### src/rtl/gray_ptr_counter.sv
// Up/down pointer counter with a registered Gray-code copy, lap bit and limit flags.
// Intended for FIFO pointers: gray and lap feed the opposite clock domain.
module gray_ptr_counter #(
  parameter int WIDTH    = 6,
  parameter int MAX      = 63,
  parameter bit SATURATE = 1'b0
) (
  input  logic             clk,
  input  logic             clear,
  input  logic             en,
  input  logic             up,
  input  logic             load,
  input  logic [WIDTH-1:0] load_val,
  output logic [WIDTH-1:0] count,
  output logic [WIDTH-1:0] gray,
  output logic             lap,
  output logic             at_min,
  output logic             at_max,
  output logic             wrap
);

  localparam logic [WIDTH-1:0] MAX_V = WIDTH'(MAX);

  logic [WIDTH-1:0] count_q, count_d;
  logic [WIDTH-1:0] gray_q,  gray_d;
  logic             lap_q,   lap_d;
  logic             at_min_q, at_min_d;
  logic             at_max_q, at_max_d;
  logic             wrap_q,  wrap_d;

  // NOTE: every signal gets a default before any branch so no path leaves it unassigned (no latch).
  always_comb begin
    count_d = count_q;
    lap_d   = lap_q;
    wrap_d  = 1'b0;

    if (load) begin
      count_d = (load_val > MAX_V) ? MAX_V : load_val;
    end else if (en) begin
      if (up) begin
        if (count_q < MAX_V) begin
          count_d = count_q + WIDTH'(1);
        end else if (!SATURATE) begin
          count_d = '0;
          lap_d   = ~lap_q;
          wrap_d  = 1'b1;
        end
      end else begin
        if (count_q != '0) begin
          count_d = count_q - WIDTH'(1);
        end else if (!SATURATE) begin
          count_d = MAX_V;
          lap_d   = ~lap_q;
          wrap_d  = 1'b1;
        end
      end
    end

    // Gray and flags derive from the next count so they land on the same edge as count.
    gray_d   = count_d ^ (count_d >> 1);
    at_min_d = (count_d == '0);
    at_max_d = (count_d == MAX_V);
  end

  // NOTE: clear is sampled only at the clock edge, so it stays out of the sensitivity list;
  // non-blocking assignments keep all registers updating from the same pre-edge values.
  always_ff @(posedge clk) begin
    if (!clear) begin
      count_q  <= '0;
      gray_q   <= '0;
      lap_q    <= 1'b0;
      at_min_q <= 1'b1;
      at_max_q <= 1'b0;
      wrap_q   <= 1'b0;
    end else begin
      count_q  <= count_d;
      gray_q   <= gray_d;
      lap_q    <= lap_d;
      at_min_q <= at_min_d;
      at_max_q <= at_max_d;
      wrap_q   <= wrap_d;
    end
  end

  assign count  = count_q;
  assign gray   = gray_q;
  assign lap    = lap_q;
  assign at_min = at_min_q;
  assign at_max = at_max_q;
  assign wrap   = wrap_q;

endmodule

### config.mk
export PLATFORM = asap7
export DESIGN_NAME = gray_ptr_counter
export DESIGN_NICKNAME = d
export VERILOG_FILES = /design/src/rtl/gray_ptr_counter.sv
export SDC_FILE = /design/constraint.sdc
export NUM_CORES = 1
export LEC_CHECK = 0
export BUFFER_PORTS_ARGS = -buffer_cell BUFx2_ASAP7_75t_R
export CORE_MARGIN = 1.5
export CORE_UTILIZATION = 56
export CORNER = WC
export DETAILED_ROUTE_END_ITERATION = 10
export PLACE_DENSITY = 0.84
export SYNTH_ARGS = -nofsm -noshare
export SYNTH_HDL_FRONTEND = slang
export SYNTH_SLANG_ARGS = --single-unit
### constraint.sdc
# times in ps, capacitances in fF
create_clock -name clk -period 770 [get_ports clk]
set_input_delay 154 -clock clk [delete_from_list [all_inputs] [get_ports clk]]
set_output_delay 154 -clock clk [all_outputs]
set_load 0.5 [all_outputs]
==> impl_results.md, run 1 <==
* Post-detailed-placement half-perimeter wirelength at 197 um
* Global router's overall resource usage at approximately 5%
* Via count at between 900 and 1000
* Clock Skews at ~4.4 ps
* VDD IR-drop max at about 0.0012 V
* CTS resizes at 0
* Number of hold violations in the final report at 0
* Final net count at between 100 and 150
* Maximum number of pins on one net before global-route repair at 15
* Pre-antenna DRT Iters at 3
* Wirelength, routed at approximately 230 um
* Number of global-route vias before repair at just over 900
* Clock Tree Buf Depth at 2
* Static leakage at 176 nW
* Most common cell in the synthesized netlist: INVx1
* Startpoint class of the critical path: flip-flop
* Main flop type after synthesis: DFFHQNx1
* Fraction of registers with async set or reset after synthesis at 0%
* Count of routing violations after the opening detailed-route iteration at 3
* Tightest Pin Transition at approximately 98 ps
* Global placer's final weighted congestion at approximately 0.49
* Cells after Synth at 110
* Setup slack of the worst register-to-register path at 321 ps
* Yosys warns at 1
* Global-route wire length before repair at 395 um
* Setup Fix Bufs, Post-CTS at 0
* Max Clock Freq at approximately 2200 MHz
* Crit-path cells: NOR2x1 -> AND3x2 -> OR4x1 -> OA211x2 -> OR4x1 -> OAI21x1
* Diode insertion count for antenna repair at 0
* Arrival time of the worst setup path at a little under 500 ps
* Die boundary height at ~7.9 um
* Top-area cell type share of the netlist area at between 30% and 40%
* Vias per cell at 5.56
* Number of distinct library cells after synthesis at 30
* Crit path max fanout at 6
* Capture instance of the worst register-to-register path: at_min
* Count of final max-slew check failures at 0
* Critical path start-end classification: flip-flop to flip-flop
* Number of maximum-capacitance violations at 0
* Number of nets in the synthesized netlist at 121
* Num Clock Sinks at 15
* Hold path depth at 2
* TritonCTS clock tree: done
* Cell with the biggest individual delay on the critical path: DFFHQNx1
* Critical path required time at 812 ps
* Dominant cells by area after synthesis: DFFHQNx1 33%, NOR2x1 6.6%, INVx1 6.3%
* Slowest stage delay, CP at ~120 ps
* TritonCTS Buffers at 3
* Mapped cell area at 13.3 um^2
* Commonest cells post-synth: 19 x INVx1, 15 x DFFHQNx1, 10 x NOR2x1, 9 x AND2x2
* Signed area change from the synthesized netlist to the final layout at 20.7%
* Power density normalized to cell area at ~2800 mW/mm^2
* Shortest clock period the worst path allows after layout at roughly 450 ps
* Overall die width at around 7.9 um
* FILL cells at between 100 and 150
* Sink of the worst hold path: at_min
* Later-pin clock latency in the skew report at roughly 64 ps
* Status: completed
* Class of the worst hold path: primary input to flip-flop
* Total of hold buffers inserted after clock tree synthesis at 0
* Remaining antenna violation count after routing at 0
* Fraction of layout instances using a drive strength above 1 at ~47%
* Detail-routed net length per standard cell at ~1.4 um
* Cell accounting for the most synthesized area: DFFHQNx1
* Setup crit end kind: flip-flop
* Total power consumption of the routed design at between 0.04 and 0.05 mW
* Grt ovf at 0
* RSZ-0062 raised after global routing: false
* Count of endpoints failing setup in the final report at 0
* M3 wire len at between 100 and 150 um
* M2 Wirelength at between 80 and 90 um
* Post-route fraction of the period consumed by the critical path at 58.3%
* Average size of a mapped cell at approximately 0.12 um^2
* Routed wl M4 at approximately 21 um
* Source of the worst hold timing path: clear
* DRC at 0
* R2r startpoint: count[0]
* IO Count at 27
* Buffer cell driving the clock tree root: BUFx2
* R2R depth at 6
* Worst max-slew margin expressed relative to the limit at 69.3%
* Total Negative Setup Slacks at 0 ps
* Total of flip-flops plus latches after synthesis at 15
* Most numerous cell on the critical path: OR4x1
* # port buffers at 26
* Maximum level of the CTS H-tree at 1
* Full die area at between 60 and 70 um^2
* Clock-pin slew reported for the worst setup and hold paths after clock tree synthesis at 39 ps
* Sequential fraction of the synthesis area at about a third
* Standard cell core area at approximately 22 um^2
* Starting density of the core at 60.1%
* Site row count at 17
## how the worst max path moves through the flow
stage	slack [ps]	endpoint	startpoint	cells after the start
after detailed placement	255	gray[4]	up	7
after global routing	310	at_min	count[0]	6
final	321	at_min	count[0]	6
after CTS	320	at_min	count[0]	6
after global placement	262	gray[4]	up	7
after floorplan	315	at_min	en	6
## cells by family after synthesis
| family | share of synthesized area, % |
|---|---|
| AO/OA/AOI/OAI | 14.3 |
| XOR/XNOR | 8.58 |
| buffers and inverters | 11.3 |
| flip-flops | 33.0 |
| AND/OR/NAND/NOR | 32.8 |
## critical path: cells and delay by family, from the launching register on
kind | cells | cell delay [ps]
flops | 1 | 121
simple gates | 4 | 211
compound gates | 2 | 94
## sequential cells by signal, indices dropped and copies added (netlist names)
| name | flops |
|---|---|
| count | 6 |
| gray | 5 |
| at_max | 1 |
| at_min | 1 |
| lap | 1 |
| wrap | 1 |
## final cells by class
| cell class | instances | area [um^2] | area share, % |
|---|---|---|---|
| clock buffer | 4 | 0.292 | 1.82 |
| inverter | 23 | 1.06 | 6.65 |
| sequential | 15 | 4.37 | 27.3 |
| timing repair buffer | 26 | 1.90 | 11.9 |
| tap | 34 | 0.991 | 6.20 |
| multi-input combinational | 67 | 7.38 | 46.1 |
## per-stage QoR
stage | worst slack [ps] | utilization [%] | hold slack (ps) | area (um^2) | cells
after floorplan | 315 | - | 135 | 13.3 | 110
after global placement | 262 | 71.2 | 137 | 15.7 | 165
after detailed placement | 255 | 71.2 | 138 | 15.7 | 165
after CTS | 320 | 72.5 | 119 | 16.0 | 169
after global routing | 310 | 72.5 | 118 | 16.0 | 169
final | 321 | 72.5 | 120 | 16.0 | 169
## power by group
part	internal, mW	switching (mW)	total (mW)
clock network	0.00410	0.00546	0.00956
registers	0.0201	0.00110	0.0213
logic	0.00752	0.00603	0.0137
total	0.0317	0.0126	0.0445
## per-layer routing
| metal | part of all wire (%) | track usage, % | vias up |
|---|---|---|---|
| M1 | - | - | 401 |
| M2 | 35 | 9.01 | 476 |
| M3 | 50 | 11.0 | 43 |
| M4 | 9.0 | 2.96 | 19 |
| M5 | 5.2 | 2.10 | 0 |
| M6 | 0 | 0 | 0 |
| M7 | 0 | 0 | - |
## cells in the final DEF, fill, tap and decap left out, drive strengths merged
cell,n
AO221,2
AO21,2
NOR2,10
BUF,30
OA21,2
AOI21,1
OA211,2
OR4,3
OR3,2
NAND2,6
AND5,2
AOI211,1
DFFHQN,15
OAI21,2
AND2,10
XOR2,3
OR5,2
OA31,1
XNOR2,4
INV,23
OA221,1
AND3,8
OR2,3
(Power assumes the default switching activity.)
==> run 2: changes to the inputs <==
CORE_UTILIZATION = 52   (was 56)
PLACE_DENSITY = 0.79   (was 0.84)
clock period = 453 ps   (was 770 ps; I/O delays follow)
==> impl_results.md, run 2 (synthesized netlist as in run 1, its figures left out) <==
* Buffer cell driving the clock tree root: BUFx2
* Final net count at 149 (+1.4%)
* Fraction of power spent switching nets at 28.4% (+0.082 points)
* Sequential Power Share at 47.6% (-0.2 points)
* Site row count at 18 (+1)
* Maximum number of pins on one net before global-route repair at 11 (-4)
* Post-detailed-placement half-perimeter wirelength at 203 um (+2.8%)
* Diode insertion count for antenna repair at 0 (unchanged)
* Pre-antenna DRT Iters at 2 (-1)
* Maximum level of the CTS H-tree at 1 (unchanged)
* Setup Fix Bufs, Post-CTS at 0 (unchanged)
* Critical path required time at 494 ps (-318 ps)
* Vias per cell at 5.54 (-0.23%)
* Overall die width at 8.05 um (+2.3%)
* Setup crit end kind: flip-flop
* Tightest Pin Transition at 95.9 ps (-2.37 ps)
* Worst setup path startpoint: count[0]
* Number of maximum-capacitance violations at 0 (unchanged)
* Count of routing violations after the opening detailed-route iteration at 19 (+16)
* Max Clock Freq at 2280 MHz (+2.3%)
* DRC at 0 (unchanged)
* Net load switching power at 0.0215 mW (+71%)
* Setup slack of the worst register-to-register path at 14 ps (-307 ps)
* Fraction of layout instances using a drive strength above 1 at 48.2% (+0.77 points)
* Full die area at 64.8 um^2 (+4.7%)
* Max reg flops at 6 (unchanged)
* Combinational share of power at 31.0% (+0.3 points)
* VDD IR-drop max at 0.00257 V (+110%)
* Wirelength, routed at 232 um (-0.43%)
* Static leakage at 178 nW (+1.1%)
* Most common cell after layout, fill and taps aside: BUFx2
* FILL cells at 152 (+31%)
* Num Clock Sinks at 15 (unchanged)
* Class of the worst hold path: primary input to flip-flop
* Total power consumption of the routed design at 0.0758 mW (+70%)
* Later-pin clock latency in the skew report at 63 ps (about the same)
* Count of final max-slew check failures at 0 (unchanged)
* Grt ovf at 0 (unchanged)
* Global placer's final weighted congestion at 0.494 (about the same)
* Fraction of power consumed by the clock network at 21.5% (about the same)
* TritonCTS Buffers at 3 (unchanged)
* Die boundary height at 8.05 um (+2.3%)
* Total Negative Setup Slacks at 0 ps (unchanged)
* Starting density of the core at 54.3% (-5.8 points)
* Critical path start-end classification: flip-flop to flip-flop
* Clock Skews at 4.79 ps (+0.410 ps)
* Power density normalized to cell area at 4680 mW/mm^2 (+68%)
* Worst max-slew margin expressed relative to the limit at 70.0% (+0.74 points)
* CTS resizes at 0 (unchanged)
* # port buffers at 26 (unchanged)
* R2r startpoint: count[0]
* Post-route fraction of the period consumed by the critical path at 96.9% (+39 points)
* Arrival time of the worst setup path at 481 ps (-11 ps)
* Clock Tree Buf Depth at 2 (unchanged)
* Shortest clock period the worst path allows after layout at 439 ps (-9.99 ps)
* TritonCTS clock tree: done
* Clock-pin slew reported for the worst setup and hold paths after clock tree synthesis at 40 ps (about the same)
* Global router's overall resource usage at 4.53% (-0.60 points)
* Slowest stage delay, CP at 113 ps (-8 ps)
* Most numerous cell on the critical path: OR4x1
* Status: completed
* Signed area change from the synthesized netlist to the final layout at 22.2%
* Number of hold violations in the final report at 0 (unchanged)
* Crit path max fanout at 5 (-1)
* Number of global-route vias before repair at 958 (+2.7%)
* Crit-path cells: NOR2x1 -> AND3x2 -> OR4x1 -> OA211x2 -> OR4x1 -> OAI21x1
* IO Count at 27 (unchanged)
* Place WS at -0.133 ps (-256 ps)
* Via count at 959 (+2.1%)
* Startpoint class of the critical path: flip-flop
* Standard cell core area at 24.4 um^2 (+11%)
* RSZ-0062 raised after global routing: false
* Total of hold buffers inserted after clock tree synthesis at 0 (unchanged)
* Highest-count cells in the layout ignoring fill and taps: 32 x BUFx2, 19 x INVx1, 15 x DFFHQNx1
* Count of endpoints failing setup in the final report at 0 (unchanged)
* Global-route wire length before repair at 395 um (unchanged)
* Detail-routed net length per standard cell at 1.34 um (-2.7%)
* Internal cell power at 0.0541 mW (+71%)
* Slack of the critical path at 13.9 ps (-307 ps)
* Source of the worst hold timing path: clear
* Cell with the biggest individual delay on the critical path: DFFHQNx1
* Remaining antenna violation count after routing at 0 (unchanged)
run 2: stage by stage:
stage                     std cells  utilization [%]  hold WS [ps]  cell area [um^2]
after floorplan                 110                -           122              13.3
after global routing            173             66.4          55.5              16.2
after CTS                       173             66.4          54.9              16.2
after global placement          169             65.2           130              15.9
after detailed placement        169             65.2           129              15.9
final                           173             66.4          56.2              16.2
run 2: area by class of cell:
class	count	area (um^2)	share of cell area, %
inverters	23	1.06	6.57
repair buffers	28	2.04	12.6
multi-input cells	67	7.38	45.5
flip-flops and latches	15	4.37	27.0
clock buffers	4	0.292	1.80
well taps	36	1.05	6.48
run 2: final timing paths:
| kind | to | cells after the start |
|---|---|---|
| setup / recovery | at_min | 6 |
| hold / removal | at_min | 2 |
| setup reg to reg | at_min | 6 |
| hold reg to reg | lap | 3 |
run 2: layer usage:
layer  GRT usage, %  routed length [um]  share of wire [%]  vias up
M1                -                   -                  -      405
M4             2.11                  20                8.6       17
M3             9.99                 116                 50       47
M5             1.89                  16                6.9        0
M2             7.98                  79                 34      490
M6                0                   0                  0        0
M7                0                   0                  0        -
run 2: power groups by stage:
stage          clock, mW  sequential (mW)  combinational [mW]
6_report          0.0163           0.0361              0.0235
5_1_grt           0.0172           0.0362              0.0249
4_1_cts           0.0162           0.0361              0.0238
3_5_place_dp           0           0.0373              0.0237
3_3_place_gp           0           0.0372              0.0234
2_1_floorplan          0           0.0371              0.0185
run 2: worst max-delay path, delay by kind of cell, from the launching register on:
kind,cells,cell delay [ps]
compound gates,2,91
simple gates,4,211
flops,1,113
==> run 3: changes to the inputs <==
CTS_BUF_LIST = BUFx16f_ASAP7_75t_R   (was unset)
==> impl_results.md, run 3 (synthesized netlist as in run 1, its figures left out) <==
* Diode insertion count for antenna repair at 0 (unchanged)
* Max reg flops at 6 (unchanged)
* Most common cell after layout, fill and taps aside: BUFx2
* CTS resizes at 0 (unchanged)
* R2r startpoint: count[0]
* Num Clock Sinks at 15 (unchanged)
* Number of maximum-capacitance violations at 0 (unchanged)
* Clock Skews at 1.97 ps (-2.82 ps)
* Clock-pin slew reported for the worst setup and hold paths after clock tree synthesis at 13 ps (-28 ps)
* Maximum number of pins on one net before global-route repair at 11 (unchanged)
* Count of endpoints failing setup in the final report at 0 (unchanged)
* Number of global-route vias before repair at 980 (+2.3%)
* Cell with the biggest individual delay on the critical path: DFFHQNx1
* Placed cell count at 169 (unchanged)
* Pre-antenna DRT Iters at 2 (unchanged)
* Standard cell core area at 24.4 um^2 (unchanged)
* Post-route fraction of the period consumed by the critical path at 94.9% (-2.1 points)
* Total of hold buffers inserted after clock tree synthesis at 0 (unchanged)
* Tightest Pin Transition at 97.8 ps (+1.82 ps)
* TritonCTS Buffers at 3 (unchanged)
* Vias per cell at 5.55 (+0.21%)
* Crit path max fanout at 5 (unchanged)
* IO Count at 27 (unchanged)
* Signed area change from the synthesized netlist to the final layout at 27.6%
* Setup slack of the worst register-to-register path at 23 ps (+9 ps)
* Die boundary height at 8.05 um (unchanged)
* DRC at 0 (unchanged)
* Most numerous cell on the critical path: OR4x1
* Crit-path cells: NOR2x1 -> AND3x2 -> OR4x1 -> OA211x2 -> OR4x1 -> OAI21x1
* Remaining antenna violation count after routing at 0 (unchanged)
* Filler-free cell count of the finished design at 173 (unchanged)
* Class of the worst hold path: primary input to flip-flop
* Max Clock Freq at 2330 MHz (+2.2%)
* Full die area at 64.8 um^2 (unchanged)
* Clock Tree Buf Depth at 2 (unchanged)
* M2 Wirelength at 81 um (+2.5%)
* Worst path bufs/invs at 0 (unchanged)
* Source of the worst hold timing path: clear
* Status: completed
* Cell area reported after detailed placement at 15.9 um^2 (unchanged)
* Post-detailed-placement half-perimeter wirelength at 203 um (unchanged)
* Site row count at 18 (unchanged)
* Worst setup path startpoint: count[0]
* Crit-path leading delay family: simple AND/OR/NAND/NOR gates
* Final net count at 149 (unchanged)
* Worst max-slew margin expressed relative to the limit at 69.4% (-0.57 points)
* Highest-count cells in the layout ignoring fill and taps: 28 x BUFx2, 20 x INVx1, 15 x DFFHQNx1
* Power density normalized to cell area at 6430 mW/mm^2 (+37%)
* Global placer's final weighted congestion at 0.494 (unchanged)
* Shortest clock period the worst path allows after layout at 430 ps (-9.40 ps)
* Detail-routed net length per standard cell at 1.39 um (+3.9%)
* Setup crit end kind: flip-flop
* TritonCTS clock tree: done
* Later-pin clock latency in the skew report at 49 ps (-13 ps)
* M3 wire len at 123 um (+6.0%)
* Count of routing violations after the opening detailed-route iteration at 16 (-3)
* Count of final max-slew check failures at 0 (unchanged)
* Minimum hold slack at 77.9 ps (+21.7 ps)
* RSZ-0062 raised after global routing: false
* Via count at 961 (+0.21%)
* Arrival time of the worst setup path at 457 ps (-23 ps)
* Setup Fix Bufs, Post-CTS at 0 (unchanged)
* Buffer cell driving the clock tree root: BUFx16f
* Global-route wire length before repair at 405 um (+2.5%)
* Static leakage at 196 nW (+10%)
* Wirelength, routed at 241 um (+3.9%)
* Routed wl M4 at 19 um (-5.0%)
* Overall die width at 8.05 um (unchanged)
* Fraction of layout instances using a drive strength above 1 at 47.4% (-0.73 points)
* Grt ovf at 0 (unchanged)
* Total Negative Setup Slacks at 0 ps (unchanged)
* Top layer reached by signal wires: M5
* Global router's overall resource usage at 4.73% (+0.19 points)
* Number of hold violations in the final report at 0 (unchanged)
* # port buffers at 26 (unchanged)
* Startpoint class of the critical path: flip-flop
* Maximum level of the CTS H-tree at 1 (unchanged)
* Starting density of the core at 54.3% (unchanged)
* VDD IR-drop max at 0.00537 V (+110%)
* Post-layout instance area at 16.9 um^2 (+4.4%)
* Critical path start-end classification: flip-flop to flip-flop
* Slowest stage delay, CP at 104 ps (-10 ps)
* Critical path required time at 480 ps (-14 ps)
## run 3: area by class of cell
cell class | count | area (um^2)
clock buffer | 3 | 0.962
clock inverter | 1 | 0.0437
fill | 141 | 7.49
inverter | 23 | 1.06
multi-input combinational | 67 | 7.38
sequential | 15 | 4.37
tap | 36 | 1.05
timing repair buffer | 28 | 2.04
## run 3: worst paths after layout
| check | to | cells after the start |
|---|---|---|
| hold / removal | at_min | 2 |
| setup reg to reg | at_min | 6 |
| hold reg to reg | lap | 3 |
| setup / recovery | at_min | 6 |
## run 3: per-stage QoR
| step | util, % | setup WS [ps] | power, mW |
|---|---|---|---|
| after global placement | 65.2 | 8.32 | 0.0606 |
| final | 69.3 | 23.3 | 0.109 |
| after global routing | 69.3 | 10.4 | 0.111 |
| after detailed placement | 65.2 | -0.133 | 0.0610 |
| after floorplan | - | 33.5 | 0.0555 |
| after CTS | 69.3 | 23.2 | 0.109 |
## run 3: power breakdown
group	leakage, nW	switching (mW)	internal (mW)	total, mW
Clock	21.6	0.0124	0.0360	0.0485
Sequential	42.3	0.00182	0.0348	0.0366
Combinational	132	0.0105	0.0130	0.0236
## run 3: layer usage
| metal | vias up | track usage (%) |
|---|---|---|
| M7 | - | 0 |
| M3 | 47 | 10.5 |
| M5 | 0 | 2.27 |
| M4 | 17 | 2.11 |
| M1 | 405 | - |
| M2 | 492 | 8.08 |
| M6 | 0 | 0 |
